This run uses the IHP SG13G2 PDK with a modified .lib file. The gates' delay, capacitance and power values were changed, so the results differ from those of the original IHP SG13G2. The other PDK files (.lef, .gds, wire RC) are unchanged.

<file path="config.mk">
export PLATFORM = ihp-sg13g2
export DESIGN_NAME = sort4_controller_flat
export DESIGN_NICKNAME = d
export VERILOG_FILES = /design/src/rtl/sort4_controller_pkg.sv /design/src/rtl/sort4_controller_if.sv /design/src/rtl/sort4_controller_compare.sv /design/src/rtl/sort4_controller.sv /design/src/flat_wrapper.sv
export SDC_FILE = /design/constraint.sdc
export NUM_CORES = 1
export LEC_CHECK = 0
export ABC_AREA = 1
export BUFFER_PORTS_ARGS = -buffer_cell sg13g2_buf_1
export CAP_MARGIN = 10
export CORE_MARGIN = 25
export CORE_UTILIZATION = 55
export CTS_CLUSTER_SIZE = 7
export DETAILED_ROUTE_END_ITERATION = 10
export HOLD_SLACK_MARGIN = 0.05
export LIB_FILES = /design/modified/sg13g2_stdcell_typ_1p20V_25C.lib
export PLACE_DENSITY = 0.79
export SYNTH_ARGS = -nofsm -noshare
export SYNTH_HDL_FRONTEND = slang
export SYNTH_SLANG_ARGS = --single-unit
</file>
<file path="constraint.sdc">
create_clock -name clk -period 1.07 [get_ports clk]
set_input_delay 0.1605 -clock clk [delete_from_list [all_inputs] [get_ports clk]]
set_output_delay 0.1605 -clock clk [all_outputs]
set_load 0.01 [all_outputs]
</file>
<file path="src/rtl/sort4_controller_pkg.sv">
// Shared constants for the sort4 controller: element/counter widths and
// the FSM state encoding used by the controller and anything that decodes it.
package sort4_controller_pkg;

    localparam int ELEM_W = 3;
    localparam int CNT_W  = 6;

    localparam logic [1:0] ST_IDLE = 2'd0;
    localparam logic [1:0] ST_RUN  = 2'd1;
    localparam logic [1:0] ST_DONE = 2'd2;

endpackage

</file>
<file path="src/rtl/sort4_controller_if.sv">
// Host-side bundle of the sort4 controller: request, direction and value
// vector in; working/sorted vector, status and swap count out.
interface sort4_controller_if
    import sort4_controller_pkg::*;
#(
    parameter int N = 4
);

    logic                    start;
    logic                    desc;
    logic [ELEM_W*N-1:0]     din;
    logic [ELEM_W*N-1:0]     dout;
    logic                    busy;
    logic                    done;
    logic [CNT_W-1:0]        swap_count;

    // Host side: issues sort requests and consumes results.
    modport master (
        output start, desc, din,
        input  dout, busy, done, swap_count
    );

    // Sort engine side.
    modport slave (
        input  start, desc, din,
        output dout, busy, done, swap_count
    );

endinterface

</file>
<file path="src/rtl/sort4_controller_compare.sv">
// 3-bit magnitude comparator: exactly one of greater/equal/smaller is high.
module compare_demo (
    input  logic [2:0] x,
    input  logic [2:0] y,
    output logic       xgy,
    output logic       xey,
    output logic       xsy
);

    assign xgy = (x > y);
    assign xey = (x == y);
    assign xsy = (x < y);

endmodule

</file>
<file path="src/rtl/sort4_controller.sv">
// Sequential bubble sorter: one compare-and-conditional-swap per cycle on a
// single shared comparator, with early exit after a swap-free pass.
module sort4_controller
    import sort4_controller_pkg::*;
#(
    parameter int N = 4
) (
    input  logic               clk,
    input  logic               rst,
    sort4_controller_if.slave  bus
);

    localparam int                IDX_W     = $clog2(N);
    localparam logic [IDX_W-1:0]  LAST_PASS = IDX_W'(N - 2);

    typedef logic [N-1:0][ELEM_W-1:0] vec_t;

    logic [1:0]        state_q, state_d;
    vec_t              r_q, r_d;
    logic [IDX_W-1:0]  i_q, i_d;
    logic [IDX_W-1:0]  pass_q, pass_d;
    logic              swapped_q, swapped_d;
    logic              mode_q, mode_d;
    logic [CNT_W-1:0]  cnt_q, cnt_d;

    logic [ELEM_W-1:0] x, y;
    logic              xgy, xey, xsy;
    logic              do_swap;
    logic              pass_end;

    // Select the adjacent pair r[i], r[i+1] for the shared comparator.
    always_comb begin
        // NOTE: every combinational output gets a default first so no path leaves it unassigned (no latch).
        x = '0;
        y = '0;
        for (int k = 0; k < N - 1; k++) begin
            if (i_q == IDX_W'(k)) begin
                x = r_q[k];
                y = r_q[k + 1];
            end
        end
    end

    compare_demo u_cmp (
        .x   (x),
        .y   (y),
        .xgy (xgy),
        .xey (xey),
        .xsy (xsy)
    );

    // Equal elements never move, which keeps the sort stable.
    assign do_swap  = (mode_q ? xsy : xgy) & ~xey;
    assign pass_end = (i_q == (LAST_PASS - pass_q));

    // FSM and datapath next-state: load on start, compare/swap in RUN.
    always_comb begin
        state_d   = state_q;
        r_d       = r_q;
        i_d       = i_q;
        pass_d    = pass_q;
        swapped_d = swapped_q;
        mode_d    = mode_q;
        cnt_d     = cnt_q;

        case (state_q)
            ST_IDLE: begin
                if (bus.start) begin
                    r_d       = bus.din;
                    mode_d    = bus.desc;
                    i_d       = '0;
                    pass_d    = '0;
                    swapped_d = 1'b0;
                    cnt_d     = '0;
                    state_d   = ST_RUN;
                end
            end

            ST_RUN: begin
                if (do_swap) begin
                    for (int k = 0; k < N - 1; k++) begin
                        if (i_q == IDX_W'(k)) begin
                            r_d[k]     = y;
                            r_d[k + 1] = x;
                        end
                    end
                    swapped_d = 1'b1;
                    cnt_d     = cnt_q + CNT_W'(1);
                end

                if (pass_end) begin
                    if ((!swapped_q && !do_swap) || (pass_q == LAST_PASS)) begin
                        state_d = ST_DONE;
                    end else begin
                        pass_d    = pass_q + IDX_W'(1);
                        i_d       = '0;
                        swapped_d = 1'b0;
                    end
                end else begin
                    i_d = i_q + IDX_W'(1);
                end
            end

            ST_DONE: state_d = ST_IDLE;

            default: state_d = ST_IDLE;
        endcase
    end

    // State registers with synchronous active-high reset of every register.
    always_ff @(posedge clk) begin
        if (rst) begin
            state_q   <= ST_IDLE;
            r_q       <= '0;
            i_q       <= '0;
            pass_q    <= '0;
            swapped_q <= 1'b0;
            mode_q    <= 1'b0;
            cnt_q     <= '0;
        end else begin
            // NOTE: non-blocking assignments so all registers update from the same pre-edge values.
            state_q   <= state_d;
            r_q       <= r_d;
            i_q       <= i_d;
            pass_q    <= pass_d;
            swapped_q <= swapped_d;
            mode_q    <= mode_d;
            cnt_q     <= cnt_d;
        end
    end

    assign bus.dout       = r_q;
    assign bus.busy       = (state_q == ST_RUN);
    assign bus.done       = (state_q == ST_DONE);
    assign bus.swap_count = cnt_q;

endmodule

</file>
<file path="src/flat_wrapper.sv">
// flat-port wrapper written by rule: the top's interface ports become plain ports
module sort4_controller_flat import sort4_controller_pkg::*;
#(
    parameter int N = 4
)
  (clk, rst, bus_start, bus_desc, bus_din, bus_dout, bus_busy, bus_done, bus_swap_count);
  sort4_controller_if #(.N(N)) bus_i ();
  input  logic clk;
  input  logic rst;
  input wire logic [$bits(bus_i.start)-1:0] bus_start;
  input wire logic [$bits(bus_i.desc)-1:0] bus_desc;
  input wire logic [$bits(bus_i.din)-1:0] bus_din;
  output wire logic [$bits(bus_i.dout)-1:0] bus_dout;
  output wire logic [$bits(bus_i.busy)-1:0] bus_busy;
  output wire logic [$bits(bus_i.done)-1:0] bus_done;
  output wire logic [$bits(bus_i.swap_count)-1:0] bus_swap_count;
  assign bus_i.start = bus_start;
  assign bus_i.desc = bus_desc;
  assign bus_i.din = bus_din;
  assign bus_dout = bus_i.dout;
  assign bus_busy = bus_i.busy;
  assign bus_done = bus_i.done;
  assign bus_swap_count = bus_i.swap_count;
  sort4_controller #(.N(N)) u_core (.clk(clk), .rst(rst), .bus(bus_i));
endmodule
</file>
<file path="ihp-sg13g2_excerpts/config.mk">
# Some lines of ihp-sg13g2/config.mk
# The design's config.mk overrides what is set with ?=.
export DONT_USE_CELLS += \
sg13g2_lgcp_1 \
sg13g2_sighold \
sg13g2_slgcp_1 \
sg13g2_dfrbp_2
export IO_PLACER_V ?= Metal2
export IO_PLACER_H ?= Metal3
export CORE_MARGIN ?= 17.5
export PLACE_DENSITY ?= 0.65
export MIN_ROUTING_LAYER    ?= Metal2
export MAX_ROUTING_LAYER    ?= Metal5
</file>
<file path="ihp-sg13g2_excerpts/tech.lef">
# Some lines of ihp-sg13g2/lef/sg13g2_tech.lef
LAYER Metal2
  TYPE ROUTING ;
  DIRECTION VERTICAL ;
  PITCH 0.48 ;
  WIDTH 0.20 ;
END Metal2
LAYER Metal3
  TYPE ROUTING ;
  DIRECTION HORIZONTAL ;
  PITCH 0.42 ;
  WIDTH 0.20 ;
END Metal3
LAYER Metal4
  TYPE ROUTING ;
  DIRECTION VERTICAL ;
  PITCH 0.48 ;
  WIDTH 0.20 ;
END Metal4
LAYER Metal5
  TYPE ROUTING ;
  DIRECTION HORIZONTAL ;
  PITCH 0.42 ;
  WIDTH 0.20 ;
END Metal5
# Some lines of ihp-sg13g2/lef/sg13g2_stdcell.lef
SITE CoreSite
  CLASS CORE ;
  SIZE 0.48 BY 3.78 ;
END CoreSite
</file>
<file path="ihp-sg13g2_excerpts/setRC.tcl">
# Some lines of ihp-sg13g2/setRC.tcl
# Resistance in kohm and capacitance in pF, per um of wire. Final timing uses extracted values instead.
set_layer_rc -layer Metal2 -resistance 2.53519E-03 -capacitance 1.69121E-04
set_layer_rc -layer Metal3 -resistance 1.54329E-03 -capacitance 1.82832E-04
set_layer_rc -layer Metal4 -resistance 6.31424E-04 -capacitance 1.66454E-04
set_layer_rc -layer Metal5 -resistance 6.84051E-04 -capacitance 8.57431E-05
set_wire_rc -signal -resistance 2.07259E-03 -capacitance 1.73072E-04
set_wire_rc -clock -resistance 2.48603E-03 -capacitance 1.44812E-04
</file>
<file path="ihp-sg13g2_excerpts/modified/cells.lib">
/* modified .lib (not the original values) */
/* An excerpt, not the whole library; the values are the modified ones that the flow read. It holds,
   for a selection of cell families, the type with the most total area after synthesis (run 1). It
   also covers part of the worst setup path after layout (run 1). Some of that path's arcs have
   their delay table, with only the index points near the path's slews and loads. Where several
   tables fit an arc's edges, the slowest sets its delay; tables that set no delay on this path are
   left out. The other tables are samples, cut to their first index points. Everything else is left
   out. */
/* /design/modified/sg13g2_stdcell_typ_1p20V_25C.lib (modified) */
library (sg13g2_stdcell_typ_1p20V_25C) {
  delay_model : table_lookup;
  capacitive_load_unit (1,pf);
  leakage_power_unit : "1pW";
  time_unit : "1ns";
  voltage_unit : "1V";
  nom_voltage : 1.2;
  power_lut_template (POWER_7x7ds1) {
    variable_1 : input_transition_time;
    variable_2 : total_output_net_capacitance;
  }
  lu_table_template (TIMING_DELAY_7x7ds1) {
    variable_1 : input_net_transition;
    variable_2 : total_output_net_capacitance;
  }
  power_lut_template (passive_POWER_7x1ds1) {
    variable_1 : input_transition_time;
  }
  cell (sg13g2_a22oi_1) {
    area : 10.8486;
    cell_leakage_power : 291.617;
    pin (Y) {
      direction : "output";
      function : "!((A1*A2)+(B1*B2))";
      max_capacitance : 0.3;
      timing () {
        related_pin : "A1";
        timing_sense : negative_unate;
        timing_type : combinational;
        cell_rise (TIMING_DELAY_7x7ds1) {
          index_1 ("0.0186, 0.0966, 0.174");
          index_2 ("0.001, 0.0234, 0.039");
          values ( \
            "0.0378527, 0.129885, 0.193019", \
            "0.0574196, 0.153199, 0.216594", \
            "0.0690554, 0.172605, 0.236567" \
          );
        }
      }
    }
    pin (A1) {
      direction : "input";
      capacitance : 0.00273118;
    }
    pin (A2) {
      direction : "input";
      capacitance : 0.00272421;
    }
    pin (B1) {
      direction : "input";
      capacitance : 0.00267333;
    }
    pin (B2) {
      direction : "input";
      capacitance : 0.00265354;
    }
  }
  cell (sg13g2_and2_1) {
    area : 9.072;
    cell_leakage_power : 184.397;
    pin (X) {
      direction : "output";
      function : "(A*B)";
      max_capacitance : 0.3;
      timing () {
        related_pin : "A";
        timing_sense : positive_unate;
        timing_type : combinational;
        cell_rise (TIMING_DELAY_7x7ds1) {
          index_1 ("0.0186, 0.0966");
          index_2 ("0.001, 0.0234");
          values ( \
            "0.0682864, 0.139134", \
            "0.101442, 0.173292" \
          );
        }
      }
    }
    pin (A) {
      direction : "input";
      capacitance : 0.00282224;
    }
    pin (B) {
      direction : "input";
      capacitance : 0.00281509;
    }
  }
  cell (sg13g2_buf_4) {
    area : 14.5152;
    pin (X) {
      direction : "output";
      function : "A";
      max_capacitance : 1.2;
      timing () {
        related_pin : "A";
        timing_sense : positive_unate;
        timing_type : combinational;
        cell_rise (TIMING_DELAY_7x7ds1) {
          index_1 ("0.0186, 0.0966");
          index_2 ("0.001, 0.0936, 0.156");
          values ( \
            "0.0524384, 0.108389, 0.140966", \
            "0.0832959, 0.140122, 0.172529" \
          );
        }
      }
    }
    pin (A) {
      direction : "input";
      capacitance : 0.00422045;
    }
  }
  cell (sg13g2_buf_8) {
    area : 23.5872;
    cell_leakage_power : 983.62;
    pin (X) {
      direction : "output";
      function : "A";
      max_capacitance : 2.4;
    }
    pin (A) {
      direction : "input";
      capacitance : 0.00976499;
    }
  }
  cell (sg13g2_dfrbpq_1) {
    area : 48.9888;
    cell_leakage_power : 760.669;
    pin (Q) {
      direction : "output";
      function : "IQ";
      max_capacitance : 0.3;
    }
    pin (CLK) {
      direction : "input";
      capacitance : 0.00321283;
      internal_power () {
        rise_power (passive_POWER_7x1ds1) {
          index_1 ("0.0186, 0.0966");
          values ( \
            "0.0131457, 0.012686" \
          );
        }
      }
    }
    pin (D) {
      direction : "input";
      capacitance : 0.00164676;
    }
    pin (RESET_B) {
      direction : "input";
      capacitance : 0.00590053;
    }
    ff (IQ,IQN) {
      clear : "RESET_B'";
      clocked_on : "CLK";
      next_state : "D";
    }
  }
  cell (sg13g2_dfrbpq_2) {
    area : 50.8032;
    pin (Q) {
      direction : "output";
      function : "IQ";
      max_capacitance : 0.6;
      timing () {
        related_pin : "CLK";
        timing_sense : non_unate;
        timing_type : rising_edge;
        cell_rise (TIMING_DELAY_7x7ds1) {
          index_1 ("0.0186, 0.0966");
          index_2 ("0.0468, 0.078, 0.1296");
          values ( \
            "0.167471, 0.197963, 0.248088", \
            "0.193749, 0.224218, 0.274409" \
          );
        }
      }
    }
    pin (CLK) {
      direction : "input";
      capacitance : 0.00322371;
    }
    pin (D) {
      direction : "input";
      capacitance : 0.001651;
    }
    pin (RESET_B) {
      direction : "input";
      capacitance : 0.00595164;
    }
    ff (IQ,IQN) {
      clear : "RESET_B'";
      clocked_on : "CLK";
      next_state : "D";
    }
  }
  cell (sg13g2_inv_1) {
    area : 5.4432;
    cell_leakage_power : 114.036;
    pin (Y) {
      direction : "output";
      function : "!(A)";
      max_capacitance : 0.3;
      internal_power () {
        related_pin : "A";
        rise_power (POWER_7x7ds1) {
          index_1 ("0.0186, 0.0966");
          index_2 ("0.001, 0.0234, 0.039");
          values ( \
            "0.00138172, 0.0017768, 0.00177137", \
            "0.00138131, 0.00155687, 0.00162663" \
          );
        }
      }
    }
    pin (A) {
      direction : "input";
      capacitance : 0.00286745;
    }
  }
  cell (sg13g2_inv_2) {
    area : 7.2576;
    pin (Y) {
      direction : "output";
      function : "!(A)";
      max_capacitance : 0.6;
      timing () {
        related_pin : "A";
        timing_sense : negative_unate;
        timing_type : combinational;
        cell_rise (TIMING_DELAY_7x7ds1) {
          index_1 ("0.0186, 0.0966, 0.174");
          index_2 ("0.001, 0.0468");
          values ( \
            "0.0162724, 0.0767149", \
            "0.0306338, 0.115312", \
            "0.0376071, 0.145696" \
          );
        }
      }
    }
    pin (A) {
      direction : "input";
      capacitance : 0.00567488;
    }
  }
  cell (sg13g2_mux2_1) {
    area : 18.144;
    cell_leakage_power : 551.799;
    pin (X) {
      direction : "output";
      function : "(!S*A0)+(S*A1)";
      max_capacitance : 0.3;
      timing () {
        related_pin : "A0";
        timing_sense : positive_unate;
        timing_type : combinational;
        cell_rise (TIMING_DELAY_7x7ds1) {
          index_1 ("0.0186, 0.0966, 0.174");
          index_2 ("0.001, 0.0234");
          values ( \
            "0.0482127, 0.0913093", \
            "0.0698852, 0.113185", \
            "0.0846331, 0.128478" \
          );
        }
      }
    }
    pin (A0) {
      direction : "input";
      capacitance : 0.00272494;
    }
    pin (A1) {
      direction : "input";
      capacitance : 0.00282692;
    }
    pin (S) {
      direction : "input";
      capacitance : 0.0049493;
    }
  }
  cell (sg13g2_nand2_1) {
    area : 7.2576;
    cell_leakage_power : 117.806;
    pin (Y) {
      direction : "output";
      function : "!(A*B)";
      max_capacitance : 0.3;
      timing () {
        related_pin : "A";
        timing_sense : negative_unate;
        timing_type : combinational;
        cell_rise (TIMING_DELAY_7x7ds1) {
          index_1 ("0.0186, 0.0966");
          index_2 ("0.001, 0.0234, 0.039");
          values ( \
            "0.0268072, 0.102495, 0.153513", \
            "0.0515726, 0.152825, 0.205663" \
          );
        }
      }
    }
    pin (A) {
      direction : "input";
      capacitance : 0.00253962;
    }
    pin (B) {
      direction : "input";
      capacitance : 0.00262075;
    }
  }
  cell (sg13g2_nor2_1) {
    area : 7.2576;
    cell_leakage_power : 147.604;
    pin (Y) {
      direction : "output";
      function : "!(A+B)";
      max_capacitance : 0.3;
      internal_power () {
        related_pin : "B";
        rise_power (POWER_7x7ds1) {
          index_1 ("0.0186, 0.0966, 0.174");
          index_2 ("0.001, 0.0234");
          values ( \
            "0.00193233, 0.00229375", \
            "0.00186016, 0.00207464", \
            "0.00199346, 0.0020555" \
          );
        }
      }
    }
    pin (A) {
      direction : "input";
      capacitance : 0.00288865;
    }
    pin (B) {
      direction : "input";
      capacitance : 0.00277311;
    }
  }
  cell (sg13g2_nor3_2) {
    area : 16.3296;
    pin (Y) {
      direction : "output";
      function : "!(A+B+C)";
      max_capacitance : 0.6;
      timing () {
        related_pin : "C";
        timing_sense : negative_unate;
        timing_type : combinational;
        cell_fall (TIMING_DELAY_7x7ds1) {
          index_1 ("0.0186, 0.0966");
          index_2 ("0.001, 0.0468, 0.078");
          values ( \
            "0.0133686, 0.0457737, 0.0668633", \
            "0.0264682, 0.0740912, 0.0969174" \
          );
        }
      }
    }
    pin (A) {
      direction : "input";
      capacitance : 0.00547171;
    }
    pin (B) {
      direction : "input";
      capacitance : 0.00546421;
    }
    pin (C) {
      direction : "input";
      capacitance : 0.00529326;
    }
  }
  cell (sg13g2_o21ai_1) {
    area : 9.072;
    cell_leakage_power : 151.968;
    pin (Y) {
      direction : "output";
      function : "!((A1+A2)*B1)";
      max_capacitance : 0.3;
      timing () {
        related_pin : "B1";
        timing_sense : negative_unate;
        timing_type : combinational;
        when : "(!A1 * A2)";
        cell_fall (TIMING_DELAY_7x7ds1) {
          index_1 ("0.0186, 0.0966");
          index_2 ("0.001, 0.0234");
          values ( \
            "0.0213727, 0.0877947", \
            "0.0359231, 0.115433" \
          );
        }
      }
    }
    pin (A1) {
      direction : "input";
      capacitance : 0.00300068;
    }
    pin (A2) {
      direction : "input";
      capacitance : 0.00297313;
    }
    pin (B1) {
      direction : "input";
      capacitance : 0.00285657;
    }
  }
  cell (sg13g2_or2_1) {
    area : 9.072;
    cell_leakage_power : 126.385;
    pin (X) {
      direction : "output";
      function : "(A+B)";
      max_capacitance : 0.3;
      timing () {
        related_pin : "A";
        timing_sense : positive_unate;
        timing_type : combinational;
        cell_rise (TIMING_DELAY_7x7ds1) {
          index_1 ("0.0186, 0.0966");
          index_2 ("0.001, 0.0234, 0.039");
          values ( \
            "0.035511, 0.0770748, 0.104438", \
            "0.0589242, 0.100818, 0.128214" \
          );
        }
      }
    }
    pin (A) {
      direction : "input";
      capacitance : 0.002765;
    }
    pin (B) {
      direction : "input";
      capacitance : 0.00257277;
    }
  }
  cell (sg13g2_tiehi) {
    area : 7.2576;
    cell_leakage_power : 62.7114;
    pin (L_HI) {
      direction : "output";
      function : "1";
    }
  }
  cell (sg13g2_xnor2_1) {
    area : 14.5152;
    cell_leakage_power : 204.505;
    pin (Y) {
      direction : "output";
      function : "!(A^B)";
      max_capacitance : 0.3;
      timing () {
        related_pin : "A";
        timing_sense : non_unate;
        timing_type : combinational;
        cell_rise (TIMING_DELAY_7x7ds1) {
          index_1 ("0.0186, 0.0966");
          index_2 ("0.001, 0.0234");
          values ( \
            "0.0587478, 0.201328", \
            "0.0884928, 0.23607" \
          );
        }
      }
    }
    pin (A) {
      direction : "input";
      capacitance : 0.0053407;
    }
    pin (B) {
      direction : "input";
      capacitance : 0.00483389;
    }
  }
}
</file>
The following results are with the modified .lib, not the original.
# Word-level counts from Yosys, hierarchy flattened
# Index checks and enable logic that the tools add are counted.
[op_classes]
add_sub_neg = 4
n_lt_le_gt_ge = 2
eq_ne = 17
muxes = 32
n_bitwise = 2
n_reduce_logical = 17
[op_table]
columns = ["op", "count"]
rows = [
  ["6-bit 2-to-1 mux", 5],
  ["12-bit 2-to-1 mux", 2],
  ["12-bit one-hot mux with 2 select lines", 1],
  ["4-bit AND reduction", 5],
  ["3-bit 2-to-1 mux", 6],
  ["2-bit 2-to-1 mux", 8],
  ["2-bit one-hot mux with 2 select lines", 3],
  ["6-bit one-hot mux with 2 select lines", 1],
  ["2-bit by 1-bit != test with 1-bit output, second input constant", 5],
  ["3-bit AND reduction", 3],
  ["6-bit by 1-bit adder with 6-bit output, second input constant", 1],
  ["2-bit == test, second input constant", 3],
  ["3-bit by 1-bit != test with 1-bit output, second input constant", 2],
  ["1-bit 2-to-1 mux", 5],
  ["2-bit by 1-bit adder with 2-bit output, second input constant", 2],
  ["2-bit by 1-bit == test with 1-bit output, second input constant", 2],
  ["2-bit zero test", 2],
  ["2-bit != test, second input constant", 2],
  ["2-bit AND reduction", 2],
  ["3-bit == test", 1],
  ["3-bit greater-than comparator", 1],
  ["3-bit less-than comparator", 1],
  ["3-bit != test, second input constant", 1],
  ["2-bit == test", 1],
  ["8 further kinds", 9],
]
[totals]
regBits = 26
output_inout_bits = 20

# Logic depth before layout (Yosys ltp)
# Gate-level depths: netlist (run 1).
[logic_depth]
word_depth = 13
ltp_mapped = 19

# Modules after synthesis
# From an unflattened synthesis (run 1), not the netlist that was laid out.
[hier_totals]
hier_cells = 243
hier_area_um2 = 3147.6
[by_module_without_submodules]
columns = ["module", "n_inst", "cells_each", "area_per_inst_um2"]
rows = [
  ["sort4_controller", 1, 225, 2998.9],
  ["compare_demo", 1, 18, 148.8],
]

# Worst setup path before layout (run 1)
# No wires, ideal clock.
[synth_timing]
path_type = "reg-to-reg"
startpoint = "register u_core.i_q[0]"
endpoint = "register u_core.r_q (netlist bit u_core.bus.dout[10])"
t_arrival_ns = 0.823
required_time_ns = 0.987
slack_ns = 0.163
stages_incl_launch_ff = 18
synth_period_minus_slack_ns = 0.907
path_cell_list = "dfrbpq_1 -> buf_16 -> inv_8 -> nor2_2 -> inv_4 -> o21ai_1 -> nor2_1 -> nor2_2 -> inv_2 -> nor2_1 -> nor2_1 -> nor2_2 -> nor2_2 -> nor2_2 -> buf_8 -> nor2_2 -> nor2_1 -> nor3_2"
[synth_between]
elab_chain_cells = 9
[synth_rtl]
columns = ["item", "line_no", "rtl"]
rows = [
  ["from (decl)", "sort4_controller.sv:20", "logic [IDX_W-1:0] i_q, i_d;"],
  ["from (signal assigned)", "sort4_controller.sv:124", "i_q <= i_d;"],
  ["2-bit zero test", "sort4_controller.sv:37", "if (i_q == IDX_W'(k)) begin"],
  ["3-bit 2-to-1 mux (3 in series)", "sort4_controller.sv:37", ""],
  ["3-bit greater-than comparator, or another cell as far along", "sort4_controller_compare.sv:10", "assign xgy = (x > y);"],
  ["1-bit 2-to-1 mux or 1-bit inverter (tied branches)", "sort4_controller.sv:53", "assign do_swap = (mode_q ? xsy : xgy) & ~xey;"],
  ["1-bit bitwise AND", "sort4_controller.sv:53", ""],
  ["2-bit by 1-bit != test with 1-bit output (no line)", "--", ""],
  ["4-bit AND reduction (no line)", "--", ""],
  ["to (signal assigned)", "sort4_controller.sv:123", "r_q <= r_d;"],
  ["to (decl)", "sort4_controller.sv:19", "vec_t r_q, r_d;"],
]
# Several ways; a longest one is shown, not always the timed one. The select of a mux whose other input is x is not followed.
# A chain may end at the register's enable or synchronous reset.

# Worst setup path after layout (run 1)
[layout_timing]
startpoint = "register u_core.i_q[0]"
endpoint = "register u_core.r_q (netlist bit u_core.bus.dout[3])"
[layout_between]
elab_chain_cells = 9
[layout_rtl]
columns = ["item", "line_no"]
rows = [
  ["2-bit zero test", "sort4_controller.sv:37, sort4_controller.sv:82"],
  ["3-bit 2-to-1 mux (3 in series)", "sort4_controller.sv:37"],
  ["3-bit greater-than comparator, or another cell as far along", "sort4_controller_compare.sv:10"],
  ["1-bit 2-to-1 mux or 1-bit inverter (tied branches)", "sort4_controller.sv:53"],
  ["1-bit bitwise AND", "sort4_controller.sv:53"],
  ["2-bit by 1-bit != test with 1-bit output (no line)", "--"],
  ["4-bit AND reduction (no line)", "--"],
]
# Several ways; a longest one is shown, not always the timed one. The select of a mux whose other input is x is not followed.

# The excerpt's cells in the synthesized netlist (run 1)
[synth_cell_usage]
columns = ["cell_type", "count", "total_area_um2"]
rows = [
  ["dfrbpq_1", 26, 1273.7],
  ["nor2_1", 62, 450.0],
  ["nor3_2", 10, 163.3],
  ["inv_1", 22, 119.8],
  ["a22oi_1", 9, 97.6],
  ["o21ai_1", 7, 63.5],
  ["mux2_1", 3, 54.4],
  ["buf_8", 2, 47.2],
  ["xnor2_1", 3, 43.5],
  ["inv_2", 5, 36.3],
  ["nand2_1", 4, 29.0],
  ["and2_1", 2, 18.1],
  ["or2_1", 1, 9.1],
  ["tiehi", 1, 7.3],
  ["types not in the excerpt (14)", 87, 878.2],
  ["all cells", 244, 3291.0],
]

# Cell delays on the worst setup path of the routed design (run 1)
# With extracted wires. A load is pins plus wire; the timer also models wire resistance, so a delay can differ from the table's value at that load.
[layout_path_start]
path_type = "reg-to-reg"
launch_clk_at_ns = 0.1434
[layout_path_arcs]
columns = ["cell_type", "arc", "edge_in_out", "wire_delay_in_ns", "input_slew_ns", "load_cap_pF", "cell_delay_ns"]
rows = [
  ["dfrbpq_2", "CLK to Q", "rise to rise", 0.0000, 0.0361, 0.0571, 0.1830],
  ["buf_1", "A to X", "rise to rise", 0.0007, 0.0858, 0.0113, 0.0805],
  ["nor3_1", "A to Y", "rise to fall", 0.0001, 0.0412, 0.0042, 0.0274],
  ["nor2_1", "A to Y", "fall to rise", 0.0000, 0.0196, 0.0107, 0.0604],
  ["o21ai_1", "B1 to Y", "rise to fall", 0.0001, 0.0629, 0.0088, 0.0552],
  ["nor2_1", "B to Y", "fall to rise", 0.0000, 0.0487, 0.0067, 0.0483],
  ["nor2_2", "A to Y", "rise to fall", 0.0001, 0.0460, 0.0061, 0.0244],
  ["inv_2", "A to Y", "fall to rise", 0.0000, 0.0155, 0.0114, 0.0291],
  ["nor2_2", "B to Y", "rise to fall", 0.0001, 0.0262, 0.0052, 0.0165],
  ["nor2b_1", "A to Y", "fall to rise", 0.0001, 0.0155, 0.0070, 0.0428],
  ["nor2b_2", "A to Y", "rise to fall", 0.0000, 0.0451, 0.0102, 0.0242],
  ["nor2_2", "B to Y", "fall to rise", 0.0000, 0.0201, 0.0100, 0.0360],
  ["nor2_2", "B to Y", "rise to fall", 0.0001, 0.0348, 0.0097, 0.0221],
  ["nor2_2", "A to Y", "fall to rise", 0.0000, 0.0262, 0.0297, 0.0777],
  ["buf_4", "A to X", "rise to rise", 0.0004, 0.0846, 0.0302, 0.0962],
  ["nor2_2", "B to Y", "rise to fall", 0.0002, 0.0350, 0.0166, 0.0281],
  ["nor2_1", "B to Y", "fall to rise", 0.0000, 0.0339, 0.0060, 0.0427],
  ["nor3_2", "C to Y", "rise to fall", 0.0000, 0.0412, 0.0055, 0.0208],
]
[layout_capture]
t_arrival_ns = 1.0609
required_time_ns = 1.1397
slack_ns = 0.0787

The following results are with the modified .lib, not the original.
==> flow_metrics.env, run 1 <==
export IMPL_outcome="completed"
export IMPL_worst_slew_pin_slew_ns=0.2004
export IMPL_cts_buffer_depth=2
export IMPL_power_leakage_uw=0.1700
export IMPL_powerDensity_nw_per_um2=1246
export IMPL_grt_pass1_wl_um=10110
export IMPL_ctsHoldBuffers=0
export IMPL_cts_tree="built"
export IMPL_start_util_pct=56.69
export IMPL_fillCellCount=305
export IMPL_taps=0
export IMPL_fanout_violations=0
export IMPL_grt_usage_pct=5.568
export IMPL_dp_final_hpwl_um=5290
export IMPL_power_uw=4869
export IMPL_period_minus_slack_ns=0.9913
export IMPL_wl_metal2_um=3469
export IMPL_clkSinkCount=26
export IMPL_maxSlewViolCount=0
export IMPL_drv_cap=0
export IMPL_max_freq_mhz=1009
export IMPL_rsz0062_at_grt="yes"
export IMPL_synthXorXnorAreaFrac_pct=1.764
export IMPL_wl_metal4_um=173
export IMPL_avgSynthCellArea_sq_um=13.49
export IMPL_yosysUniqueCellTypes=28
export IMPL_seq_area_frac_synth_pct=38.70
export IMPL_clk_pin_slew_ns=0.04
export IMPL_crit_path_max_fanout=8
export IMPL_layout_nets=340
export IMPL_io_pins=36
export IMPL_ir_drop_v=0.007115
export IMPL_yosysWarnings=1
export IMPL_hold_ws_ns=0.1407
export IMPL_min_path_type="in2reg"
export IMPL_synth_compound_area_share_pct=7.267
export IMPL_synth_comb_area_leader="simple AND/OR/NAND/NOR gates"
export IMPL_wl_per_cell_um=19.95
export IMPL_area_delta_synth_final_pct=18.69
export IMPL_synth_flop_cell="dfrbpq_1"
export IMPL_start_kind="flop"
export IMPL_gr_total_overflow=0
export IMPL_synth_common_cells="nor2_1, nor3_1, dfrbpq_1, inv_1, nor2_2"
export IMPL_yosysTopAreaCell="dfrbpq_1"
export IMPL_finalHoldViolCount=0
export IMPL_netlist_area_sq_um=3291
export IMPL_synthSimpleGateAreaFrac_pct=40.74
export IMPL_fin_worst_skew_ns=0.002398
export IMPL_ys_ff_latch=26
export IMPL_yosysTopAreaCellShare_pct=38.70
export IMPL_min_period_over_period_pct=92.64
export IMPL_gp_congestion=0.4997
export IMPL_slew_headroom_pct=92.01
export IMPL_clk_latency_ns=0.15
export IMPL_vias=1715
export IMPL_finalSetupViolCount=0
export IMPL_diodes=0
export IMPL_drt_iter0_markers=86
export IMPL_portBuffers=35
export IMPL_antenna_found_initial=0
export IMPL_rows=20
export IMPL_viasPerCell=5.293
export IMPL_cts_max_level=2
export IMPL_drt_wl_total_um=6463
export IMPL_cts_made_buffers=5
export IMPL_chipHeight_um=127.4
export IMPL_grt_max_degree=9
export IMPL_drive_above_1_share_pct=16.98
export IMPL_cp_required_ns=1.14
export IMPL_synthCells=244
export IMPL_dieArea_sq_um=16220
export IMPL_grt_pass1_vias=1756
export IMPL_muxShareOfSynthArea_pct=1.654
export IMPL_crit_arrival_ns=1.06
export IMPL_critPathKind="reg2reg"
export IMPL_die_x_um=127.4
export IMPL_clock_tree_root_cell="buf_4"
export IMPL_first_pass_iters=4
export IMPL_routed_wl_metal3_um=2820
export IMPL_antenna_left=0
export IMPL_drcViolationCount=0
export IMPL_yosysMostFrequentCell="nor2_1"
export IMPL_worstSetupEndpointType="flop"
export IMPL_core_sq_um=5806
export IMPL_synth_top_cells_by_area="dfrbpq_1, nor2_1, nor3_1"
-- metal layers --
metal / vias up / share of wire, % / global-route usage [%]
Metal3: 37 / 44 / 8.971
Metal4: 0 / 2.7 / 0.05819
Metal1: 949 / - / -
Metal2: 729 / 54 / 13.79
Metal5: - / 0 / 0
-- path summary, 6_finish.rpt --
path / cells past startpoint / from / slack [ns] / endpoint
max reg2reg: 17 / u_core.i_q[0] / 0.08 / u_core.bus.dout[3]
min: 3 / bus_desc / 0.14 / u_core.mode_q
max: 17 / u_core.i_q[0] / 0.08 / u_core.bus.dout[3]
min reg2reg: 2 / u_core.bus.dout[2] / 0.21 / u_core.bus.dout[2]
-- through the flow --
step | area [sq um] | TNS (ns) | std cells | setup WS (ns) | util, %
2_1_floorplan | 3473 | 0 | 269 | 0.1633 | -
3_3_place_gp | 3739 | 0 | 315 | 0.04196 | 64.41
3_5_place_dp | 3739 | 0 | 315 | 0.01708 | 64.41
4_1_cts | 3830 | 0 | 322 | 0.007277 | 65.97
5_1_grt | 3906 | -0.09168 | 324 | -0.01700 | 67.28
6_report | 3906 | 0 | 324 | 0.07873 | 67.28
-- worst max-delay path: stages, from the launching register on --
cell and delay (ns):
dfrbpq_2 0.18, buf_1 0.08, nor3_1 0.03, nor2_1 0.06
o21ai_1 0.06, nor2_1 0.05, nor2_2 0.02, inv_2 0.03
nor2_2 0.02, nor2b_1 0.04, nor2b_2 0.02, nor2_2 0.04
nor2_2 0.02, nor2_2 0.08, buf_4 0.10, nor2_2 0.03
nor2_1 0.04, nor3_2 0.02
-- sequential cells by signal (all words and copies together) (netlist names) --
name / flops
u_core.bus.swap_count: 6
u_core.bus.dout: 12
u_core.pass_q: 2
u_core.mode_q: 1
u_core.i_q: 2
u_core.swapped_q: 1
u_core.state_q: 2
-- cells by family after synthesis --
group / after synthesis
xor+xnor: 4
simple gates: 149
flops: 26
buf+inv: 37
compound gates: 24
mux: 3
other cells: 1
-- layout make-up --
cell class              instances  area, sq um  area share (%)
tie cells                      26        188.7           4.830
flip-flops and latches         26         1277           32.70
inverters                      30        196.0           5.016
repair buffers                 55        428.2           10.96
multi-input cells             180         1725           44.17
clock buffers                   7        90.72           2.322
-- cell usage in the layout (no fill, tap or decap) --
cell type  netlist  layout
a221oi_1         1       1
buf_4            0       6
inv_1           22      22
nor4_1           2       2
and2_1           2       2
inv_2            5       5
nor2_1          62      60
a22oi_1          9       9
nor2_2          15      17
xnor2_1          3       3
nor2b_1         12      12
nand2_1          4       3
nand2_2          1       2
nand2b_1         1       1
mux2_1           3       3
dfrbpq_1        26      24
o21ai_1          7       7
nor3_2          10      13
buf_8            2       1
xor2_1           1       1
inv_4            2       2
nor3_1          38      35
a21oi_1          7       7
nor2b_2          1       1
inv_8            1       1
tiehi            1      26
buf_2            0       5
buf_1            4      50
or2_1            1       1
dfrbpq_2         0       2
-- timing repair --
item / 4_1_cts / 5_1_grt
setup buffers: 0 / 2
setup endpoints to repair: 0 / 24
resized for setup: 0 / 12
-- power breakdown --
group	internal [uW]	total [uW]	switching, uW
Clock	153	387	234
Sequential	2120	2310	187
Combinational	798	2170	1370
Total	3070	4870	1790
(Power assumes the default switching activity.)
==> inputs of run 2 (changes only) <==
--- a/config.mk
+++ b/config.mk
@@ -8,7 +8,7 @@
 export ABC_AREA = 1
 export BUFFER_PORTS_ARGS = -buffer_cell sg13g2_buf_1
 export CAP_MARGIN = 10
-export CORE_MARGIN = 25
+export CORE_MARGIN = 30
 export CORE_UTILIZATION = 55
 export CTS_CLUSTER_SIZE = 7
 export DETAILED_ROUTE_END_ITERATION = 10
The following results are with the modified .lib, not the original.
==> run 2 against run 1 <==
  * Sequential cell count is the same
  * Register-to-register slack is essentially flat
  * Clock power grew 3%
  * Sequential power is essentially flat
  * Largest cell class unchanged
==> flow_metrics.env, run 2 (synthesis results as in run 1) <==
export IMPL_crit_arrival_ns=1.08
export IMPL_seq_power_share_pct=47.1
export IMPL_crit_chain="buf_1 -> nor3_1 -> nor2_1 -> o21ai_1 -> nand2_2 -> nand2b_1 -> nor2_2 -> nor2_2 -> nor2_2 -> nor2_2 -> buf_1 -> nor2b_1 -> o21ai_1 -> nor2_1"
export IMPL_fanout_violations=0
export IMPL_cts_buffer_depth=2
export IMPL_min_period_over_period_pct=94.01
export IMPL_cts_tree="built"
export IMPL_dieArea_sq_um=18870
export IMPL_cts_made_buffers=5
export IMPL_io_pins=36
export IMPL_cp_top_family="simple AND/OR/NAND/NOR gates"
export IMPL_ctsHoldBuffers=0
export IMPL_path_common_cell="nor2_2"
export IMPL_grt_usage_pct=5.077
export IMPL_powerDensity_nw_per_um2=1254
export IMPL_final_common_cell="nor2_1"
export IMPL_cp_slowest_cell="dfrbpq_2"
export IMPL_fin_cells=327
export IMPL_sw_frac_of_total_pct=37.63
export IMPL_finalSetupViolCount=0
export IMPL_power_share_combinational_pct=44.8
export IMPL_grt_pass1_vias=1799
export IMPL_antenna_left=0
export IMPL_diodes=0
export IMPL_core_sq_um=5806
export IMPL_die_x_um=137.4
export IMPL_min_path_type="in2reg"
export IMPL_clock_power_share_pct=8.1
export IMPL_antenna_found_initial=0
export IMPL_rsz0062_at_grt="yes"
export IMPL_crit_path_max_fanout=8
export IMPL_grt_max_degree=9
export IMPL_power_leakage_uw=0.1643
export IMPL_drv_cap=0
export IMPL_outcome="completed"
export IMPL_chipHeight_um=137.4
export IMPL_ir_drop_v=0.01445
export IMPL_critPathKind="reg2reg"
export IMPL_layout_nets=343
export IMPL_start_kind="flop"
export IMPL_fin_worst_skew_ns=0.002154
export IMPL_drt_wl_total_um=6923
export IMPL_worstPathBufferInverterCount=2
export IMPL_maxSlewViolCount=0
export IMPL_vias=1737
export IMPL_first_pass_iters=4
export IMPL_period_minus_slack_ns=1.006
export IMPL_final_cell_mix="nor2_1, buf_1, nor3_1, tiehi, dfrbpq_1"
export IMPL_rows=20
export IMPL_clkSinkCount=26
export IMPL_drive_above_1_share_pct=16.82
export IMPL_worstSetupEndpointType="flop"
export IMPL_area_delta_synth_final_pct=19.13
export IMPL_clock_tree_root_cell="buf_4"
export IMPL_drt_iter0_markers=105
export IMPL_dp_cells=316
export IMPL_largest_reg_flops=12
export IMPL_slew_headroom_pct=92.88
export IMPL_hold_ws_ns=0.1306
export IMPL_p_int_uw=3066
export IMPL_viasPerCell=5.312
export IMPL_clk_pin_slew_ns=0.04
export IMPL_drcViolationCount=0
export IMPL_finalHoldViolCount=0
export IMPL_final_cell_area_sq_um=3921
export IMPL_max_stage_delay_ns=0.18
export IMPL_taps=0
export IMPL_start_util_pct=56.69
export IMPL_gr_total_overflow=0
export IMPL_worst_slew_pin_slew_ns=0.1785
export IMPL_wl_per_cell_um=21.17
export IMPL_place_area_sq_um=3759
export IMPL_grt_pass1_wl_um=11060
export IMPL_portBuffers=35
export IMPL_cts_max_level=2
export IMPL_max_freq_mhz=994.2
export IMPL_cp_required_ns=1.14
export IMPL_switching_power_uw=1850
export IMPL_clk_latency_ns=0.15
export IMPL_dp_final_hpwl_um=5664
export IMPL_gp_congestion=0.5032
run 2: cell count changes in the layout (fill, tap and decap cells not counted):
cell / previous run / this run
buf_8: 1 / 0
nor2b_1: 12 / 11
buf_1: 50 / 54
buf_4: 6 / 7
buf_2: 5 / 4
nor2b_2: 1 / 2
run 2: what timing repair did:
item                                   in CTS  in global routing
endpoints found under the hold margin       0                  0
setup endpoints to repair                   3                 15
resized for setup                           2                  8
pin swaps                                   0                  4
setup buffers                               0                  4
gates cloned                                0                  0
run 2: worst reg2reg max path, stage by stage, from the launching register on:
cell and delay, ns:
dfrbpq_2 0.18, buf_1 0.07, nor3_1 0.09, nor2_1 0.04
o21ai_1 0.04, nand2_2 0.08, nand2b_1 0.07, nor2_2 0.03
nor2_2 0.05, nor2_2 0.02, nor2_2 0.07, buf_1 0.07
nor2b_1 0.03, o21ai_1 0.07, nor2_1 0.03
run 2: power groups by stage:
stage               logic (uW)  registers, uW  clock network (uW)
floorplan                 1610           2310                   0
global route              2470           2340                 439
finish                    2200           2310                 398
detailed placement        2110           2330                   0
global placement          2040           2320                   0
CTS                       2120           2320                 407
run 2: path summary, 6_finish.rpt:
kind	from	to	slack [ns]	cells after the start
setup / recovery	u_core.i_q[0]	u_core.bus.swap_count[1]	0.06	14
hold / removal	bus_desc	u_core.mode_q	0.13	3
setup reg to reg	u_core.i_q[0]	u_core.bus.swap_count[1]	0.06	14
hold reg to reg	u_core.bus.dout[1]	u_core.bus.dout[1]	0.21	2
run 2: cell type report:
cell class	instances	area [sq um]
clock buffer	7	90.72
multi-input combinational	180	1729
fill	325	1885
timing repair buffer	58	439.1
tie	26	188.7
sequential	26	1277
inverter	30	196.0
run 2: metrics by stage:
stage	power [uW]	utilization (%)	setup slack [ns]	setup TNS, ns
6_report	4916	67.53	0.06412	0
3_5_place_dp	4441	64.75	0.003067	0
2_1_floorplan	3923	-	0.1633	0
3_3_place_gp	4362	64.75	0.05009	0
4_1_cts	4849	66.38	0.04457	0
5_1_grt	5249	67.53	-0.002983	-0.002983
run 2: metal layers:
metal	GRT usage, %	routed length, um	share of wire (%)
Metal4	0.07091	206	3.0
Metal5	0	0	0
Metal2	13.85	3907	56
Metal3	7.176	2809	41
